==> config.mk <==
export PLATFORM = ihp-sg13g2
export DESIGN_NAME = sw_port_arb
export DESIGN_NICKNAME = d
export VERILOG_FILES = /design/src/rtl/sw_port_arb_pkg.sv /design/src/rtl/sw_port_arb_rr_pick.sv /design/src/rtl/sw_port_arb.sv
export SDC_FILE = /design/constraint.sdc
export NUM_CORES = 1
export LEC_CHECK = 0
export BUFFER_PORTS_ARGS = -buffer_cell sg13g2_buf_2
export CAP_MARGIN = 20
export CORE_ASPECT_RATIO = 2
export CORE_MARGIN = 24
export CORE_UTILIZATION = 43
export DETAILED_ROUTE_END_ITERATION = 8
export PLACE_DENSITY_LB_ADDON = 0.05
export SETUP_SLACK_MARGIN = 0.3
export SLEW_MARGIN = 20
export SYNTH_ARGS = -nofsm -noshare
export SYNTH_HDL_FRONTEND = slang
export SYNTH_HIERARCHICAL = 1
export SYNTH_SLANG_ARGS = --single-unit
==> constraint.sdc <==
create_clock -name clk_i -period 6.28 [get_ports clk_i]
set_clock_uncertainty 0.2 [all_clocks]
set_input_delay 0.314 -clock clk_i [delete_from_list [all_inputs] [get_ports clk_i]]
set_output_delay 0.314 -clock clk_i [all_outputs]
set_load 0.005 [all_outputs]
==> src/rtl/sw_port_arb_pkg.sv <==
// rtl/sw_port_arb_pkg.sv - shared sizes, FSM encoding and flit type codes for the switch allocator
// The idle-release threshold below is only used when SA_IDLE_RELEASE_EN is defined.
package sw_port_arb_pkg;

  localparam int NPORT    = 5;
  localparam int NVC      = 2;
  localparam int NREQ     = NPORT * NVC;
  localparam int IDXW     = 4;
  localparam int IDLE_MAX = 15;

  typedef enum logic {
    IDLE = 1'b0,
    HOLD = 1'b1
  } sa_state_e;

  typedef enum logic [1:0] {
    TYPE_HEAD     = 2'd0,
    TYPE_BODY     = 2'd1,
    TYPE_TAIL     = 2'd2,
    TYPE_HEADTAIL = 2'd3
  } flit_type_e;

  // Requester index successor; NREQ need not be a power of two.
  function automatic logic [IDXW-1:0] next_idx(input logic [IDXW-1:0] i);
    return (i == IDXW'(NREQ - 1)) ? '0 : i + 1'b1;
  endfunction

endpackage

==> src/rtl/sw_port_arb_rr_pick.sv <==
// rtl/sw_port_arb_rr_pick.sv - combinational round-robin picker
// Picks the first unmasked request at or after start_i, wrapping at N-1.
module sw_port_arb_rr_pick
  import sw_port_arb_pkg::*;
#(
  parameter int N = NREQ,
  parameter int W = IDXW
) (
  input  logic [N-1:0] req_i,
  input  logic [N-1:0] mask_i,
  input  logic [W-1:0] start_i,
  output logic [N-1:0] gnt_o,
  output logic [W-1:0] idx_o,
  output logic         valid_o
);

  logic [N-1:0] elig;
  logic [W:0]   cand;
  logic [W-1:0] cidx;

  always_comb begin
    elig    = req_i & ~mask_i;
    gnt_o   = '0;
    idx_o   = '0;
    valid_o = 1'b0;
    cand    = '0;
    cidx    = '0;
    for (int i = 0; i < N; i++) begin
      cand = {1'b0, start_i} + (W+1)'(i);
      if (cand >= (W+1)'(N)) cand = cand - (W+1)'(N);
      cidx = cand[W-1:0];
      if (!valid_o && elig[cidx]) begin
        valid_o     = 1'b1;
        idx_o       = cidx;
        gnt_o[cidx] = 1'b1;
      end
    end
  end

endmodule

==> src/rtl/sw_port_arb.sv <==
// rtl/sw_port_arb.sv - per-output-port switch allocator, packet-granular round robin
// Optional SA_IDLE_RELEASE_EN forces release of an owner stalled for IDLE_MAX cycles.
module sw_port_arb
  import sw_port_arb_pkg::*;
(
  input  logic            clk_i,
  input  logic            rst_i,
  input  logic [NREQ-1:0] req_i,
  input  logic [NREQ-1:0] send_i,
  input  logic [NREQ-1:0] tail_i,
  output logic [NREQ-1:0] grt_o,
  output logic            busy_o,
  output logic [IDXW-1:0] owner_o
);

  sa_state_e       state_q;
  logic [NREQ-1:0] grt_q;
  logic            busy_q;
  logic [IDXW-1:0] owner_q;
  logic [IDXW-1:0] ptr_q;

  logic [IDXW-1:0] owner_nxt;
  logic            own_req, own_send, own_tail;
  logic            idle_rel_c;
  logic            release_c;

  logic [NREQ-1:0] pick_mask, pick_gnt;
  logic [IDXW-1:0] pick_start, pick_idx;
  logic            pick_valid;

  assign owner_nxt = next_idx(owner_q);
  assign own_req   = req_i[owner_q];
  assign own_send  = send_i[owner_q];
  assign own_tail  = tail_i[owner_q];
  assign release_c = (state_q == HOLD) && ((own_send && own_tail) || !own_req || idle_rel_c);

  // In HOLD the picker only matters in the release cycle, for a bubble-free handover.
  assign pick_start = (state_q == HOLD) ? owner_nxt : ptr_q;
  assign pick_mask  = (state_q == HOLD) ? (NREQ'(1) << owner_q) : '0;

  sw_port_arb_rr_pick #(.N(NREQ), .W(IDXW)) u_pick (
    .req_i   (req_i),
    .mask_i  (pick_mask),
    .start_i (pick_start),
    .gnt_o   (pick_gnt),
    .idx_o   (pick_idx),
    .valid_o (pick_valid)
  );

`ifdef SA_IDLE_RELEASE_EN
  localparam int CNTW = $clog2(IDLE_MAX + 1);
  logic [CNTW-1:0] idle_cnt_q, idle_cnt_d;
  logic            stall_c;

  assign stall_c    = (state_q == HOLD) && own_req && !own_send;
  assign idle_rel_c = stall_c && (idle_cnt_q == CNTW'(IDLE_MAX - 1));

  always_comb begin
    idle_cnt_d = idle_cnt_q;
    if ((state_q != HOLD) || release_c || own_send) idle_cnt_d = '0;
    else if (stall_c) idle_cnt_d = idle_cnt_q + 1'b1;
  end

  always_ff @(posedge clk_i) begin
    if (rst_i) idle_cnt_q <= '0;
    else       idle_cnt_q <= idle_cnt_d;
  end
`else
  assign idle_rel_c = 1'b0;
`endif

  always_ff @(posedge clk_i) begin
    if (rst_i) begin
      state_q <= IDLE;
      grt_q   <= '0;
      busy_q  <= 1'b0;
      owner_q <= '0;
      ptr_q   <= '0;
    end else begin
      case (state_q)
        IDLE: begin
          if (pick_valid) begin
            state_q <= HOLD;
            grt_q   <= pick_gnt;
            busy_q  <= 1'b1;
            owner_q <= pick_idx;
          end
        end
        HOLD: begin
          if (release_c) begin
            ptr_q <= owner_nxt;
            if (pick_valid) begin
              grt_q   <= pick_gnt;
              owner_q <= pick_idx;
            end else begin
              state_q <= IDLE;
              grt_q   <= '0;
              busy_q  <= 1'b0;
              owner_q <= '0;
            end
          end
        end
        default: begin
          state_q <= IDLE;
          grt_q   <= '0;
          busy_q  <= 1'b0;
          owner_q <= '0;
        end
      endcase
    end
  end

  assign grt_o   = grt_q;
  assign busy_o  = busy_q;
  assign owner_o = owner_q;

  a_no_foreign_send: assert property (@(posedge clk_i) disable iff (rst_i) (send_i & ~grt_q) == '0);
  a_grant_shape:     assert property (@(posedge clk_i) $onehot0(grt_q) && (busy_q == |grt_q));

endmodule

==> ihp-sg13g2_excerpts/config.mk <==
# Excerpt of ihp-sg13g2/config.mk
# The design's config.mk overrides what is set with ?=.
export DONT_USE_CELLS += \
sg13g2_lgcp_1 \
sg13g2_sighold \
sg13g2_slgcp_1 \
sg13g2_dfrbp_2
export MIN_ROUTING_LAYER    ?= Metal2
export MAX_ROUTING_LAYER    ?= Metal5
==> ihp-sg13g2_excerpts/tech.lef <==
# Excerpt of ihp-sg13g2/lef/sg13g2_tech.lef
LAYER Metal1
  TYPE ROUTING ;
  DIRECTION HORIZONTAL ;
  PITCH 0.42 ;
  WIDTH 0.16 ;
END Metal1
LAYER Metal2
  TYPE ROUTING ;
  DIRECTION VERTICAL ;
  PITCH 0.48 ;
  WIDTH 0.20 ;
END Metal2
LAYER Metal3
  TYPE ROUTING ;
  DIRECTION HORIZONTAL ;
  PITCH 0.42 ;
  WIDTH 0.20 ;
END Metal3
LAYER Metal4
  TYPE ROUTING ;
  DIRECTION VERTICAL ;
  PITCH 0.48 ;
  WIDTH 0.20 ;
END Metal4
LAYER Metal5
  TYPE ROUTING ;
  DIRECTION HORIZONTAL ;
  PITCH 0.42 ;
  WIDTH 0.20 ;
END Metal5
# Excerpt of ihp-sg13g2/lef/sg13g2_stdcell.lef
SITE CoreSite
  CLASS CORE ;
  SIZE 0.48 BY 3.78 ;
END CoreSite
==> ihp-sg13g2_excerpts/setRC.tcl <==
# Excerpt of ihp-sg13g2/setRC.tcl
# Resistance in kohm and capacitance in pF, per um of wire. Final timing uses extracted values instead.
set_layer_rc -layer Metal2 -resistance 2.53519E-03 -capacitance 1.69121E-04
set_layer_rc -layer Metal3 -resistance 1.54329E-03 -capacitance 1.82832E-04
set_layer_rc -layer Metal4 -resistance 6.31424E-04 -capacitance 1.66454E-04
set_layer_rc -layer Metal5 -resistance 6.84051E-04 -capacitance 8.57431E-05
set_wire_rc -signal -resistance 2.07259E-03 -capacitance 1.73072E-04
set_wire_rc -clock -resistance 2.48603E-03 -capacitance 1.44812E-04
==> ihp-sg13g2_excerpts/cells.lib <==
/* An excerpt, not the whole library; the values are those that the flow read. It holds, for a
   selection of cell families, the type with the most instances after synthesis. It also covers part
   of the worst setup path after layout. Delay tables are given for some arcs of that path, cut to
   the rows and columns near its slews and loads. Where several tables fit an arc's edges, the
   slowest sets its delay; tables that set no delay on this path are left out. Further tables are
   examples, with their first few index points only. Everything else is left out. */
/* ihp-sg13g2/lib/sg13g2_stdcell_typ_1p20V_25C.lib */
library (sg13g2_stdcell_typ_1p20V_25C) {
  delay_model : table_lookup;
  capacitive_load_unit (1,pf);
  leakage_power_unit : "1pW";
  time_unit : "1ns";
  voltage_unit : "1V";
  nom_temperature : 25;
  nom_voltage : 1.2;
  operating_conditions (sg13g2_stdcell_typ_1p20V_25C) {
    process : 1;
    temperature : 25;
    voltage : 1.2;
  }
  power_lut_template (POWER_7x7ds1) {
    variable_1 : input_transition_time;
    variable_2 : total_output_net_capacitance;
  }
  lu_table_template (TIMING_DELAY_7x7ds1) {
    variable_1 : input_net_transition;
    variable_2 : total_output_net_capacitance;
  }
  cell (sg13g2_a21oi_1) {
    area : 9.072;
    pin (Y) {
      direction : "output";
      function : "!((A1*A2)+B1)";
      max_capacitance : 0.3;
      timing () {
        related_pin : "A2";
        timing_sense : negative_unate;
        timing_type : combinational;
        cell_rise (TIMING_DELAY_7x7ds1) {
          index_1 ("0.0186, 0.0966");
          index_2 ("0.039, 0.0648");
          values ( \
            "0.276798, 0.42621", \
            "0.310125, 0.459486" \
          );
        }
      }
    }
    pin (A1) {
      direction : "input";
      capacitance : 0.00301392;
      rise_capacitance : 0.00298592;
      fall_capacitance : 0.00304192;
    }
    pin (A2) {
      direction : "input";
      capacitance : 0.00304949;
      rise_capacitance : 0.00309582;
      fall_capacitance : 0.00300316;
    }
    pin (B1) {
      direction : "input";
      capacitance : 0.00287829;
      rise_capacitance : 0.0029488;
      fall_capacitance : 0.00280779;
    }
  }
  cell (sg13g2_a22oi_1) {
    area : 10.8486;
    cell_leakage_power : 138.865;
    pin (Y) {
      direction : "output";
      function : "!((A1*A2)+(B1*B2))";
      max_capacitance : 0.3;
      internal_power () {
        related_pin : "B2";
        rise_power (POWER_7x7ds1) {
          index_1 ("0.0186, 0.0966");
          index_2 ("0.001, 0.0234, 0.039");
          values ( \
            "0.00281697, 0.00308297, 0.00307013", \
            "0.0025287, 0.00283682, 0.00290259" \
          );
        }
      }
    }
    pin (A1) {
      direction : "input";
      capacitance : 0.00310361;
      rise_capacitance : 0.00308057;
      fall_capacitance : 0.00312665;
    }
    pin (A2) {
      direction : "input";
      capacitance : 0.00309569;
      rise_capacitance : 0.00314706;
      fall_capacitance : 0.00304433;
    }
    pin (B1) {
      direction : "input";
      capacitance : 0.00303787;
      rise_capacitance : 0.00317505;
      fall_capacitance : 0.0029007;
    }
    pin (B2) {
      direction : "input";
      capacitance : 0.00301539;
      rise_capacitance : 0.00307879;
      fall_capacitance : 0.002952;
    }
  }
  cell (sg13g2_buf_1) {
    area : 7.2576;
    cell_leakage_power : 110.317;
    pin (X) {
      direction : "output";
      function : "A";
      max_capacitance : 0.3;
    }
    pin (A) {
      direction : "input";
      capacitance : 0.00226339;
      rise_capacitance : 0.00229273;
      fall_capacitance : 0.00223405;
    }
  }
  cell (sg13g2_dfrbpq_1) {
    area : 48.9888;
    pin (Q) {
      direction : "output";
      function : "IQ";
      max_capacitance : 0.3;
      timing () {
        related_pin : "CLK";
        timing_sense : non_unate;
        timing_type : rising_edge;
        cell_rise (TIMING_DELAY_7x7ds1) {
          index_1 ("0.0186, 0.0966");
          index_2 ("0.0234, 0.039");
          values ( \
            "0.221556, 0.264872", \
            "0.259702, 0.303134" \
          );
        }
      }
    }
    pin (CLK) {
      direction : "input";
      capacitance : 0.00276968;
      rise_capacitance : 0.00296935;
      fall_capacitance : 0.00253673;
    }
    pin (D) {
      direction : "input";
      capacitance : 0.00141962;
      rise_capacitance : 0.00140953;
      fall_capacitance : 0.00142972;
    }
    pin (RESET_B) {
      direction : "input";
      capacitance : 0.00508666;
      rise_capacitance : 0.00509659;
      fall_capacitance : 0.00507838;
    }
    ff (IQ,IQN) {
      clear : "RESET_B'";
      clocked_on : "CLK";
      next_state : "D";
    }
  }
  cell (sg13g2_nand2_1) {
    area : 7.2576;
    cell_leakage_power : 81.2456;
    pin (Y) {
      direction : "output";
      function : "!(A*B)";
      max_capacitance : 0.3;
      timing () {
        related_pin : "A";
        timing_sense : negative_unate;
        timing_type : combinational;
        cell_fall (TIMING_DELAY_7x7ds1) {
          index_1 ("0.0966, 0.174, 0.3294");
          index_2 ("0.001, 0.0234, 0.039");
          values ( \
            "0.0529312, 0.165599, 0.230177", \
            "0.0657727, 0.201198, 0.27019", \
            "0.083334, 0.257155, 0.338092" \
          );
        }
      }
    }
    pin (A) {
      direction : "input";
      capacitance : 0.00288593;
      rise_capacitance : 0.00292764;
      fall_capacitance : 0.00284422;
    }
    pin (B) {
      direction : "input";
      capacitance : 0.00297812;
      rise_capacitance : 0.00309603;
      fall_capacitance : 0.0028602;
    }
  }
  cell (sg13g2_nor2_1) {
    area : 7.2576;
    cell_leakage_power : 82.9235;
    pin (Y) {
      direction : "output";
      function : "!(A+B)";
      max_capacitance : 0.3;
      timing () {
        related_pin : "A";
        timing_sense : negative_unate;
        timing_type : combinational;
        cell_rise (TIMING_DELAY_7x7ds1) {
          index_1 ("0.0966, 0.174");
          index_2 ("0.0234, 0.039, 0.0648, 0.108");
          values ( \
            "0.20404, 0.294121, 0.442904, 0.691418", \
            "0.231196, 0.322426, 0.471306, 0.720053" \
          );
        }
      }
    }
    pin (A) {
      direction : "input";
      capacitance : 0.00304068;
      rise_capacitance : 0.00301218;
      fall_capacitance : 0.00306918;
    }
    pin (B) {
      direction : "input";
      capacitance : 0.00291906;
      rise_capacitance : 0.00299277;
      fall_capacitance : 0.00284534;
    }
  }
  cell (sg13g2_o21ai_1) {
    area : 9.072;
    cell_leakage_power : 126.64;
    pin (Y) {
      direction : "output";
      function : "!((A1+A2)*B1)";
      max_capacitance : 0.3;
      timing () {
        related_pin : "B1";
        timing_sense : negative_unate;
        timing_type : combinational;
        when : "(!A1 * A2)";
        cell_rise (TIMING_DELAY_7x7ds1) {
          index_1 ("0.0186, 0.0966");
          index_2 ("0.001, 0.0234");
          values ( \
            "0.0262113, 0.103863", \
            "0.049992, 0.147256" \
          );
        }
      }
      internal_power () {
        related_pin : "B1";
        rise_power (POWER_7x7ds1) {
          index_1 ("0.0186, 0.0966, 0.174");
          index_2 ("0.001, 0.0234, 0.039");
          values ( \
            "0.00172614, 0.00224959, 0.00224182", \
            "0.00156982, 0.00200902, 0.00204874", \
            "0.00172095, 0.00186158, 0.00200056" \
          );
        }
      }
    }
    pin (A1) {
      direction : "input";
      capacitance : 0.00337155;
      rise_capacitance : 0.00346418;
      fall_capacitance : 0.00327892;
    }
    pin (A2) {
      direction : "input";
      capacitance : 0.0033406;
      rise_capacitance : 0.00352754;
      fall_capacitance : 0.00315366;
    }
    pin (B1) {
      direction : "input";
      capacitance : 0.00320963;
      rise_capacitance : 0.00329962;
      fall_capacitance : 0.00311964;
    }
  }
}
### After elaboration in Yosys (flattened, before gate mapping)

Cells that the tools add are included.

* bits of input ports: 32
* bits in registers: 20
* word-level logic and storage cells: 212

* bitwise logic cells: 12
* eq/ne operators: 4
* reductions and logical operators: 35
* add/subtract/negate cells: 20
* multiplexer cells: 104
* shift-type cells: 1
* magnitude comparators: 31

Operator list (count)
* $mux 10: 14
* $mux 4: 25
* $or 10x10->10: 9
* $lt 4x5->1 const B: 11
* $bmux 1 s4: 13
* $ge 5x4->1 const B: 9
* $demux 1 s4: 10
* $ge 4x1->1 const B: 10
* $sub 4x4->4 const B: 10
* $mux 1: 38
* $logic_and 1x1->1: 21
* $add 4x3->5 const B: 4
* $pmux 10 s2: 1
* $add 4x2->5 const B: 2
* $add 4x4->5 const B: 2
* $and 10x10->10: 1
* $logic_not 1->1: 10
* $not 10->10: 1
* $shl 1x4->10 const A: 1
* $pmux 4 s2: 1
* $add 4x1->5 const B: 1
* $add 4x1->4 const B: 1
* $eq 4x4->1 const B: 1
* $ge 4x4->1 const B: 1
* other kinds (7): 10

### Logic depth before layout (Yosys ltp)

* depth after elaboration: 38
* depth in mapped cells: 23
* mapped depth without buffers: 16

### Cells and area by module

The synthesis kept the hierarchy.

Modules (own cells, without submodules)
* sw_port_arb_rr_pick: times used 1, cells an instance 456, area each 4646.8 um2
* sw_port_arb: times used 1, cells an instance 201, area each 2712.4 um2

### Least setup slack after synthesis

No wires, ideal clock.

* path type: flip-flop to flip-flop
* start point: register state_q
* end point: register grt_q[0], in the netlist grt_o[0]
* slack: 3.318 ns
* library setup time: 0.117 ns
* stages on the path, launching flop included: 23
* data arrival time: 2.645 ns
* data required time: 5.963 ns
* path through: dfrbpq_1 buf_1 inv_1 buf_1 buf_1 nand2_1 o21ai_1 buf_8 inv_1 buf_1 mux4_1 a221oi_1 nor2b_1 a21oi_1 nand4_1 buf_1 or2_1 nand2b_1 nor2_1 buf_1 nand3_1 o21ai_1 a21o_1

* longest elaborated chain between the ends: 36
* elaborated cells between the ends (all ways): 169

RTL lines
* start: declaration: line sw_port_arb.sv:16 `sa_state_e state_q;`
* start signal: assignment: line sw_port_arb.sv:74 `state_q <= IDLE;`
* start signal: assignment: line sw_port_arb.sv:83 `state_q <= HOLD;`
* start signal: assignment: line sw_port_arb.sv:96 `state_q <= IDLE;`
* $mux 4 *: line sw_port_arb.sv:38 `assign pick_start = (state_q == HOLD) ? owner_nxt : ptr_q;`
* via pick_start[3]: line sw_port_arb.sv:28 `logic [IDXW-1:0] pick_start, pick_idx;`
* parallel branches: the longest is 31 deep, another holds $add 4x1->5
* $mux 1 *: line sw_port_arb_rr_pick.sv:32 `if (!valid_o && elig[cidx]) begin`
* via pick_valid: line sw_port_arb.sv:29 `logic pick_valid;`
* $mux 10: line sw_port_arb.sv:92 `if (pick_valid) begin`
* $mux 10: line sw_port_arb.sv:90 `if (release_c) begin`
* $pmux 10 s2: line sw_port_arb.sv:80 `case (state_q)`
* end signal: assignment: line sw_port_arb.sv:84 `grt_q <= pick_gnt;`
* end signal: assignment: line sw_port_arb.sv:93 `grt_q <= pick_gnt;`
* end: declaration: line sw_port_arb.sv:17 `logic [NREQ-1:0] grt_q;`

Mark *: on every way through the listed nets, which the timed path passes. The select of a mux whose other input is x is not followed.
A chain may end at the register's enable or synchronous reset.

### Worst setup path in the final report

* start point: register owner_q[0], in the netlist owner_o[0]
* end point: register grt_q[5], in the netlist grt_o[5]

* longest elaborated chain between the ends: 38
* elaborated cells between the ends (all ways): 181

RTL lines
* start: declaration: line sw_port_arb.sv:19 `logic [IDXW-1:0] owner_q;`
* start signal: assignment: line sw_port_arb.sv:86 `owner_q <= pick_idx;`
* start signal: assignment: line sw_port_arb.sv:94 `owner_q <= pick_idx;`
* $add 4x1->4 or $eq 4x4->1 (tied branches): line sw_port_arb_pkg.sv:25 `return (i == IDXW'(NREQ - 1)) ? '0 : i + 1'b1;`
* $mux 4 *: line sw_port_arb_pkg.sv:25
* $mux 4 *: line sw_port_arb.sv:38
* via pick_start[2]: line sw_port_arb.sv:28
* parallel branches: the longest is 31 deep, another holds $add 4x1->5
* $mux 1 *: line sw_port_arb_rr_pick.sv:32
* via pick_valid: line sw_port_arb.sv:29
* $mux 10: line sw_port_arb.sv:92
* $mux 10: line sw_port_arb.sv:90
* $pmux 10 s2: line sw_port_arb.sv:80

Marked as above.

### Cells and area after synthesis, for the excerpt's cell types

Instances and area
* nor2_1: count 63, area 457.2 um2
* o21ai_1: count 59, area 535.2 um2
* nand2_1: count 58, area 420.9 um2
* a22oi_1: count 47, area 509.9 um2
* a21oi_1: count 41, area 372.0 um2
* buf_1: count 37, area 268.5 um2
* dfrbpq_1: count 20, area 979.8 um2
* other types (29): count 332, area 3815.7 um2
* all cells: count 657, area 7359.2 um2

### Worst setup path after layout, arc by arc

Extracted parasitics: loads include the wires, and delays are computed at the effective capacitance, not at the whole load.

* path type: flip-flop to flip-flop
* launch clock arrival: 0.1429 ns

Arc by arc
* dfrbpq_1: timing arc CLK->Q, edge in and out rise->rise, wire delay to the input 0.0000 ns, input slew 0.0287 ns, load capacitance 0.0352 pF, arc delay 0.2589 ns, output arrival 0.4018 ns
* buf_1: timing arc A->X, edge in and out rise->rise, wire delay to the input 0.0006 ns, input slew 0.1479 ns, load capacitance 0.0358 pF, arc delay 0.1980 ns, output arrival 0.6005 ns
* nand2_1: timing arc A->Y, edge in and out rise->fall, wire delay to the input 0.0003 ns, input slew 0.1519 ns, load capacitance 0.0168 pF, arc delay 0.1527 ns, output arrival 0.7535 ns
* xnor2_1: timing arc B->Y, edge in and out fall->fall, wire delay to the input 0.0001 ns, input slew 0.1273 ns, load capacitance 0.0070 pF, arc delay 0.1372 ns, output arrival 0.8908 ns
* a21oi_1: timing arc A2->Y, edge in and out fall->rise, wire delay to the input 0.0001 ns, input slew 0.0626 ns, load capacitance 0.0509 pF, arc delay 0.3634 ns, output arrival 1.2543 ns
* inv_2: timing arc A->Y, edge in and out rise->fall, wire delay to the input 0.0015 ns, input slew 0.4353 ns, load capacitance 0.0451 pF, arc delay 0.2200 ns, output arrival 1.4758 ns
* buf_1: timing arc A->X, edge in and out fall->fall, wire delay to the input 0.0014 ns, input slew 0.1870 ns, load capacitance 0.0337 pF, arc delay 0.1887 ns, output arrival 1.6659 ns
* buf_1: timing arc A->X, edge in and out fall->fall, wire delay to the input 0.0009 ns, input slew 0.1112 ns, load capacitance 0.0335 pF, arc delay 0.1687 ns, output arrival 1.8355 ns
* nor2_1: timing arc A->Y, edge in and out fall->rise, wire delay to the input 0.0002 ns, input slew 0.1096 ns, load capacitance 0.0430 pF, arc delay 0.3214 ns, output arrival 2.1571 ns
* nor4_1: timing arc C->Y, edge in and out rise->fall, wire delay to the input 0.0004 ns, input slew 0.3648 ns, load capacitance 0.0046 pF, arc delay 0.1221 ns, output arrival 2.2796 ns
* a22oi_1: timing arc A2->Y, edge in and out fall->rise, wire delay to the input 0.0000 ns, input slew 0.0868 ns, load capacitance 0.0299 pF, arc delay 0.2593 ns, output arrival 2.5390 ns
* nand4_1: timing arc C->Y, edge in and out rise->fall, wire delay to the input 0.0002 ns, input slew 0.2824 ns, load capacitance 0.0210 pF, arc delay 0.3233 ns, output arrival 2.8625 ns
* or2_1: timing arc A->X, edge in and out fall->fall, wire delay to the input 0.0003 ns, input slew 0.3010 ns, load capacitance 0.0106 pF, arc delay 0.1968 ns, output arrival 3.0597 ns
* nand2b_1: timing arc A_N->Y, edge in and out fall->fall, wire delay to the input 0.0001 ns, input slew 0.0540 ns, load capacitance 0.0164 pF, arc delay 0.1433 ns, output arrival 3.2031 ns
* nor2_1: timing arc A->Y, edge in and out fall->rise, wire delay to the input 0.0002 ns, input slew 0.1089 ns, load capacitance 0.0316 pF, arc delay 0.2553 ns, output arrival 3.4586 ns
* buf_1: timing arc A->X, edge in and out rise->rise, wire delay to the input 0.0004 ns, input slew 0.2707 ns, load capacitance 0.0419 pF, arc delay 0.2415 ns, output arrival 3.7006 ns
* nand3_1: timing arc C->Y, edge in and out rise->fall, wire delay to the input 0.0012 ns, input slew 0.1765 ns, load capacitance 0.0055 pF, arc delay 0.1306 ns, output arrival 3.8324 ns
* o21ai_1: timing arc B1->Y, edge in and out fall->rise, wire delay to the input 0.0000 ns, input slew 0.0854 ns, load capacitance 0.0039 pF, arc delay 0.0589 ns, output arrival 3.8913 ns
* a21o_1: timing arc B1->X, edge in and out rise->rise, wire delay to the input 0.0000 ns, input slew 0.0857 ns, load capacitance 0.0024 pF, arc delay 0.0864 ns, output arrival 3.9777 ns

* data arrival time: 3.9777 ns
* data required time: 6.1051 ns
* slack: 2.1274 ns

==> impl_metrics.py <==
metrics = {
    "setup_path": {
        "cp_top_family": "simple AND/OR/NAND/NOR gates",
        "cp_cell_sequence": "buf_1 > nand2_1 > xnor2_1 > a21oi_1 > inv_2 > buf_1 > buf_1 > nor2_1 > nor4_1 > a22oi_1 > nand4_1 > or2_1 > nand2b_1 > nor2_1 > buf_1 > nand3_1 > o21ai_1 > a21o_1",
        "worstReg2RegEnd": "grt_o[5]",
        "cp.depth": 18,
        "r2r_setup_slack_ns": 2.13,
        "path_max_fanout": 8,
        "worstPathRequired_ns": 6.11,
        "r2r_cells": 18,
        "path_buf_inv": 5,
        "slowest_delay_ns": 0.36,
        "endpoint_kind": "flip-flop",
        "worstSetupEndpoint": "grt_o[5]",
        "crit_path_start_kind": "flip-flop",
        "path_class": "reg -> reg",
        "reg2reg_from": "owner_o[0]",
        "worstSetupStartpoint": "owner_o[0]",
        "cpMaxStageDelayCell": "a21oi_1",
        "cp_data_arrival_time_ns": 3.98,
        "cpMostUsedCell": "buf_1",
    },
    "route": {
        "drt_first_iter_violations": 617,
        "via_per_inst": 7.676,
        "firstDrtPassIters": 5,
        "vias": 5588,
        "wl_um": 24470,
        "ant_nets": 0,
        "drc": 0,
        "wl_per_cell_um": 33.61,
    },
    "global_routing": {
        "antenna_found_initial": 0,
        "gr-usage-metal4": 0.02847,
        "grt_max_degree": 9,
        "grt_pass1_vias": 5036,
        "grt_pass1_wl_um": 36480,
        "grt.busiest_layer": "Metal2",
        "use_metal2": 0.2817,
        "gr-total-overflow": 0,
        "groute.usage.overall": 0.1007,
        "globalRoutemetal3Util": 0.1152,
    },
    "status": {
        "status": "finished clean",
    },
    "worst_hold_path": {
        "hp-class": "reg -> reg",
        "hold_start": "busy_o",
    },
    "clock_tree": {
        "cts_buffer_depth": 2,
        "numClockSinks": 20,
        "cts-root-buf": "buf_8",
        "cts_buffers": 5,
        "cts_setup_buffers": 0,
        "clk_pin_slew_ns": 0.03,
        "htreeDepth": 2,
        "cts_resized": 0,
        "cts_hold_buf": 0,
        "cts_tree": "done",
        "insertion_delay_ns": 0.14,
    },
    "place": {
        "numPortBuffers": 46,
        "dpl_worst_slack_ns": 2.260,
        "dpl.hpwl_um": 20130,
        "place.gp.congestion": 0.5945,
        "postPlaceCellArea_mm2": 0.007760,
        "dp.cells": 723,
    },
    "layout": {
        "fin_cells": 728,
        "drive_above_1_share": 0.08516,
        "layout.nets": 762,
        "design_area_mm2": 0.007878,
        "final_common_cell": "buf_1",
        "diodes": 0,
        "final_cell_mix": "buf_1 (67), nor2_1 (63), o21ai_1 (59)",
        "syn_to_final_growth_pct": 7.025,
    },
    "synthesis": {
        "synth_comb_area_leader": "simple AND/OR/NAND/NOR gates",
        "muxShareOfSynthArea": 0.07520,
        "seq_area_frac_synth": 0.1331,
        "synth_top_area_cell": "dfrbpq_1",
        "ys_seq_elements": 20,
        "synth_xor_area_frac": 0.005917,
        "synth.area.top_cells": "dfrbpq_1 (13%), o21ai_1 (7.3%), a22oi_1 (6.9%)",
        "synth_top_area_share": 0.1331,
        "avgSynthCellArea_um2": 11.20,
        "synth_cells": 657,
        "synth_compound_area_frac": 0.2791,
        "yosys_warnings": 4,
        "synth.cell_area_mm2": 0.007361,
        "yosys.area_share.simple": 0.4078,
        "synth_cell_types": 36,
    },
    "timing": {
        "finalMaxSlewViolations": 0,
        "slew_headroom": 0.8163,
        "drv_fanout": 0,
        "grt_setup_unrepaired": "false",
        "fin_crit_sh": 0.6612,
        "fin_setup_tns_ns": 0,
        "hold_ws_ns": 0.1415,
        "setup_viol": 0,
        "min_period_ns": 4.153,
        "fmax_mhz": 240.8,
        "setup_ws_ns": 2.127,
        "hold_violations": 0,
        "tightest_slew_ns": 0.4605,
    },
    "floorplanning": {
        "start_util": 0.4402,
        "io_pins": 47,
        "rows": 48,
        "fp.dieH_um": 233.0,
        "core-area_mm2": 0.01672,
        "tap_cells": 0,
        "dieArea_mm2": 0.03274,
        "die_w_um": 140.5,
    },
    "power_and_ir_drop": {
        "irDropWorstVdd_mv": 1.702,
        "power.density_mw_per_mm2": 151.8,
        "p_leak_nw": 565.4,
    },
    "flow_run": {
        "maxCapViolCount": 0,
    },
}
final cells by class:
| class | instances | area (um^2) |
|---|---|---|
| multi-input combinational | 556 | 5654 |
| sequential | 20 | 979.8 |
| timing repair buffer | 113 | 903.6 |
| tie | 20 | 145.2 |
| inverter | 14 | 78.02 |
| clock buffer | 5 | 117.9 |
| fill | 1126 | 8843 |
layer usage:
layer	wire [um]	vias to the layer above
Metal2	11710	2545
Metal5	72	-
Metal4	4259	20
Metal3	8422	500
Metal1	-	2523
synth_stat cells:
| cell type | n |
|---|---|
| nand2b_1 | 30 |
| nor3_2 | 1 |
| and4_1 | 3 |
| and3_1 | 9 |
| buf_2 | 17 |
| dfrbpq_1 | 20 |
| nand4_1 | 28 |
| tiehi | 1 |
| mux2_1 | 20 |
| nand3_1 | 42 |
| buf_1 | 37 |
| a21oi_1 | 41 |
| buf_8 | 5 |
| nor2b_1 | 29 |
| or2_1 | 16 |
| inv_2 | 1 |
| nand2_1 | 58 |
| and2_1 | 20 |
| inv_1 | 13 |
| mux4_1 | 5 |
| nor2b_2 | 2 |
| nor4_1 | 7 |
| xnor2_1 | 3 |
| nor3_1 | 17 |
| and3_2 | 1 |
| a22oi_1 | 47 |
| or4_1 | 1 |
| a21o_1 | 25 |
| nand3b_1 | 3 |
| nor2_1 | 63 |
| o21ai_1 | 59 |
| nor4_2 | 3 |
| nand2b_2 | 1 |
| a21oi_2 | 2 |
| a221oi_1 | 20 |
| buf_4 | 7 |
kinds of logic (layout without fill, tap and decap cells):
family / Yosys count / in the layout
buffers and inverters: 80 / 132
muxes: 25 / 25
AOI/OAI and AO/OA: 194 / 194
xor gates and xnor gates: 3 / 3
DFF: 20 / 20
other: 1 / 20
and+or+nand+nor: 334 / 334
where the power goes:
group	total (W)	internal (W)	switching (W)
registers	0.000237	0.000219	0.0000182
logic	0.000863	0.000305	0.000557
clock network	0.0000961	0.0000587	0.0000369
total	0.00120	0.000583	0.000613
sequential cells by signal (all words and copies together) (netlist names):
| name | cells |
|---|---|
| busy_o | 1 |
| grt_o | 10 |
| owner_o | 4 |
| ptr_q | 4 |
| state_q | 1 |
per-stage QoR:
stage | util | power [W]
final | 0.4711 | 0.001196
after global routing | 0.4711 | 0.001273
after CTS | 0.4711 | 0.001175
after detailed placement | 0.4641 | 0.001074
after global placement | 0.4641 | 0.001079
after floorplan | - | 0.0008589
worst min path at each step:
stage          cells past startpoint  endpoint
4_1_cts                            2    busy_o
2_1_floorplan                      2  ptr_q[3]
3_3_place_gp                       2    busy_o
5_1_grt                            2   state_q
6_report                           2    busy_o
3_5_place_dp                       2    busy_o
worst reg2reg max path, delay by kind of cell, from the launching register on:
kind | cells | stage delay, ns
compound gates | 4 | 0.77
xor+xnor | 1 | 0.14
buf+inv | 5 | 1.02
flops | 1 | 0.26
simple gates | 8 | 1.64
No activity file was read; power rests on OpenSTA's default activity.
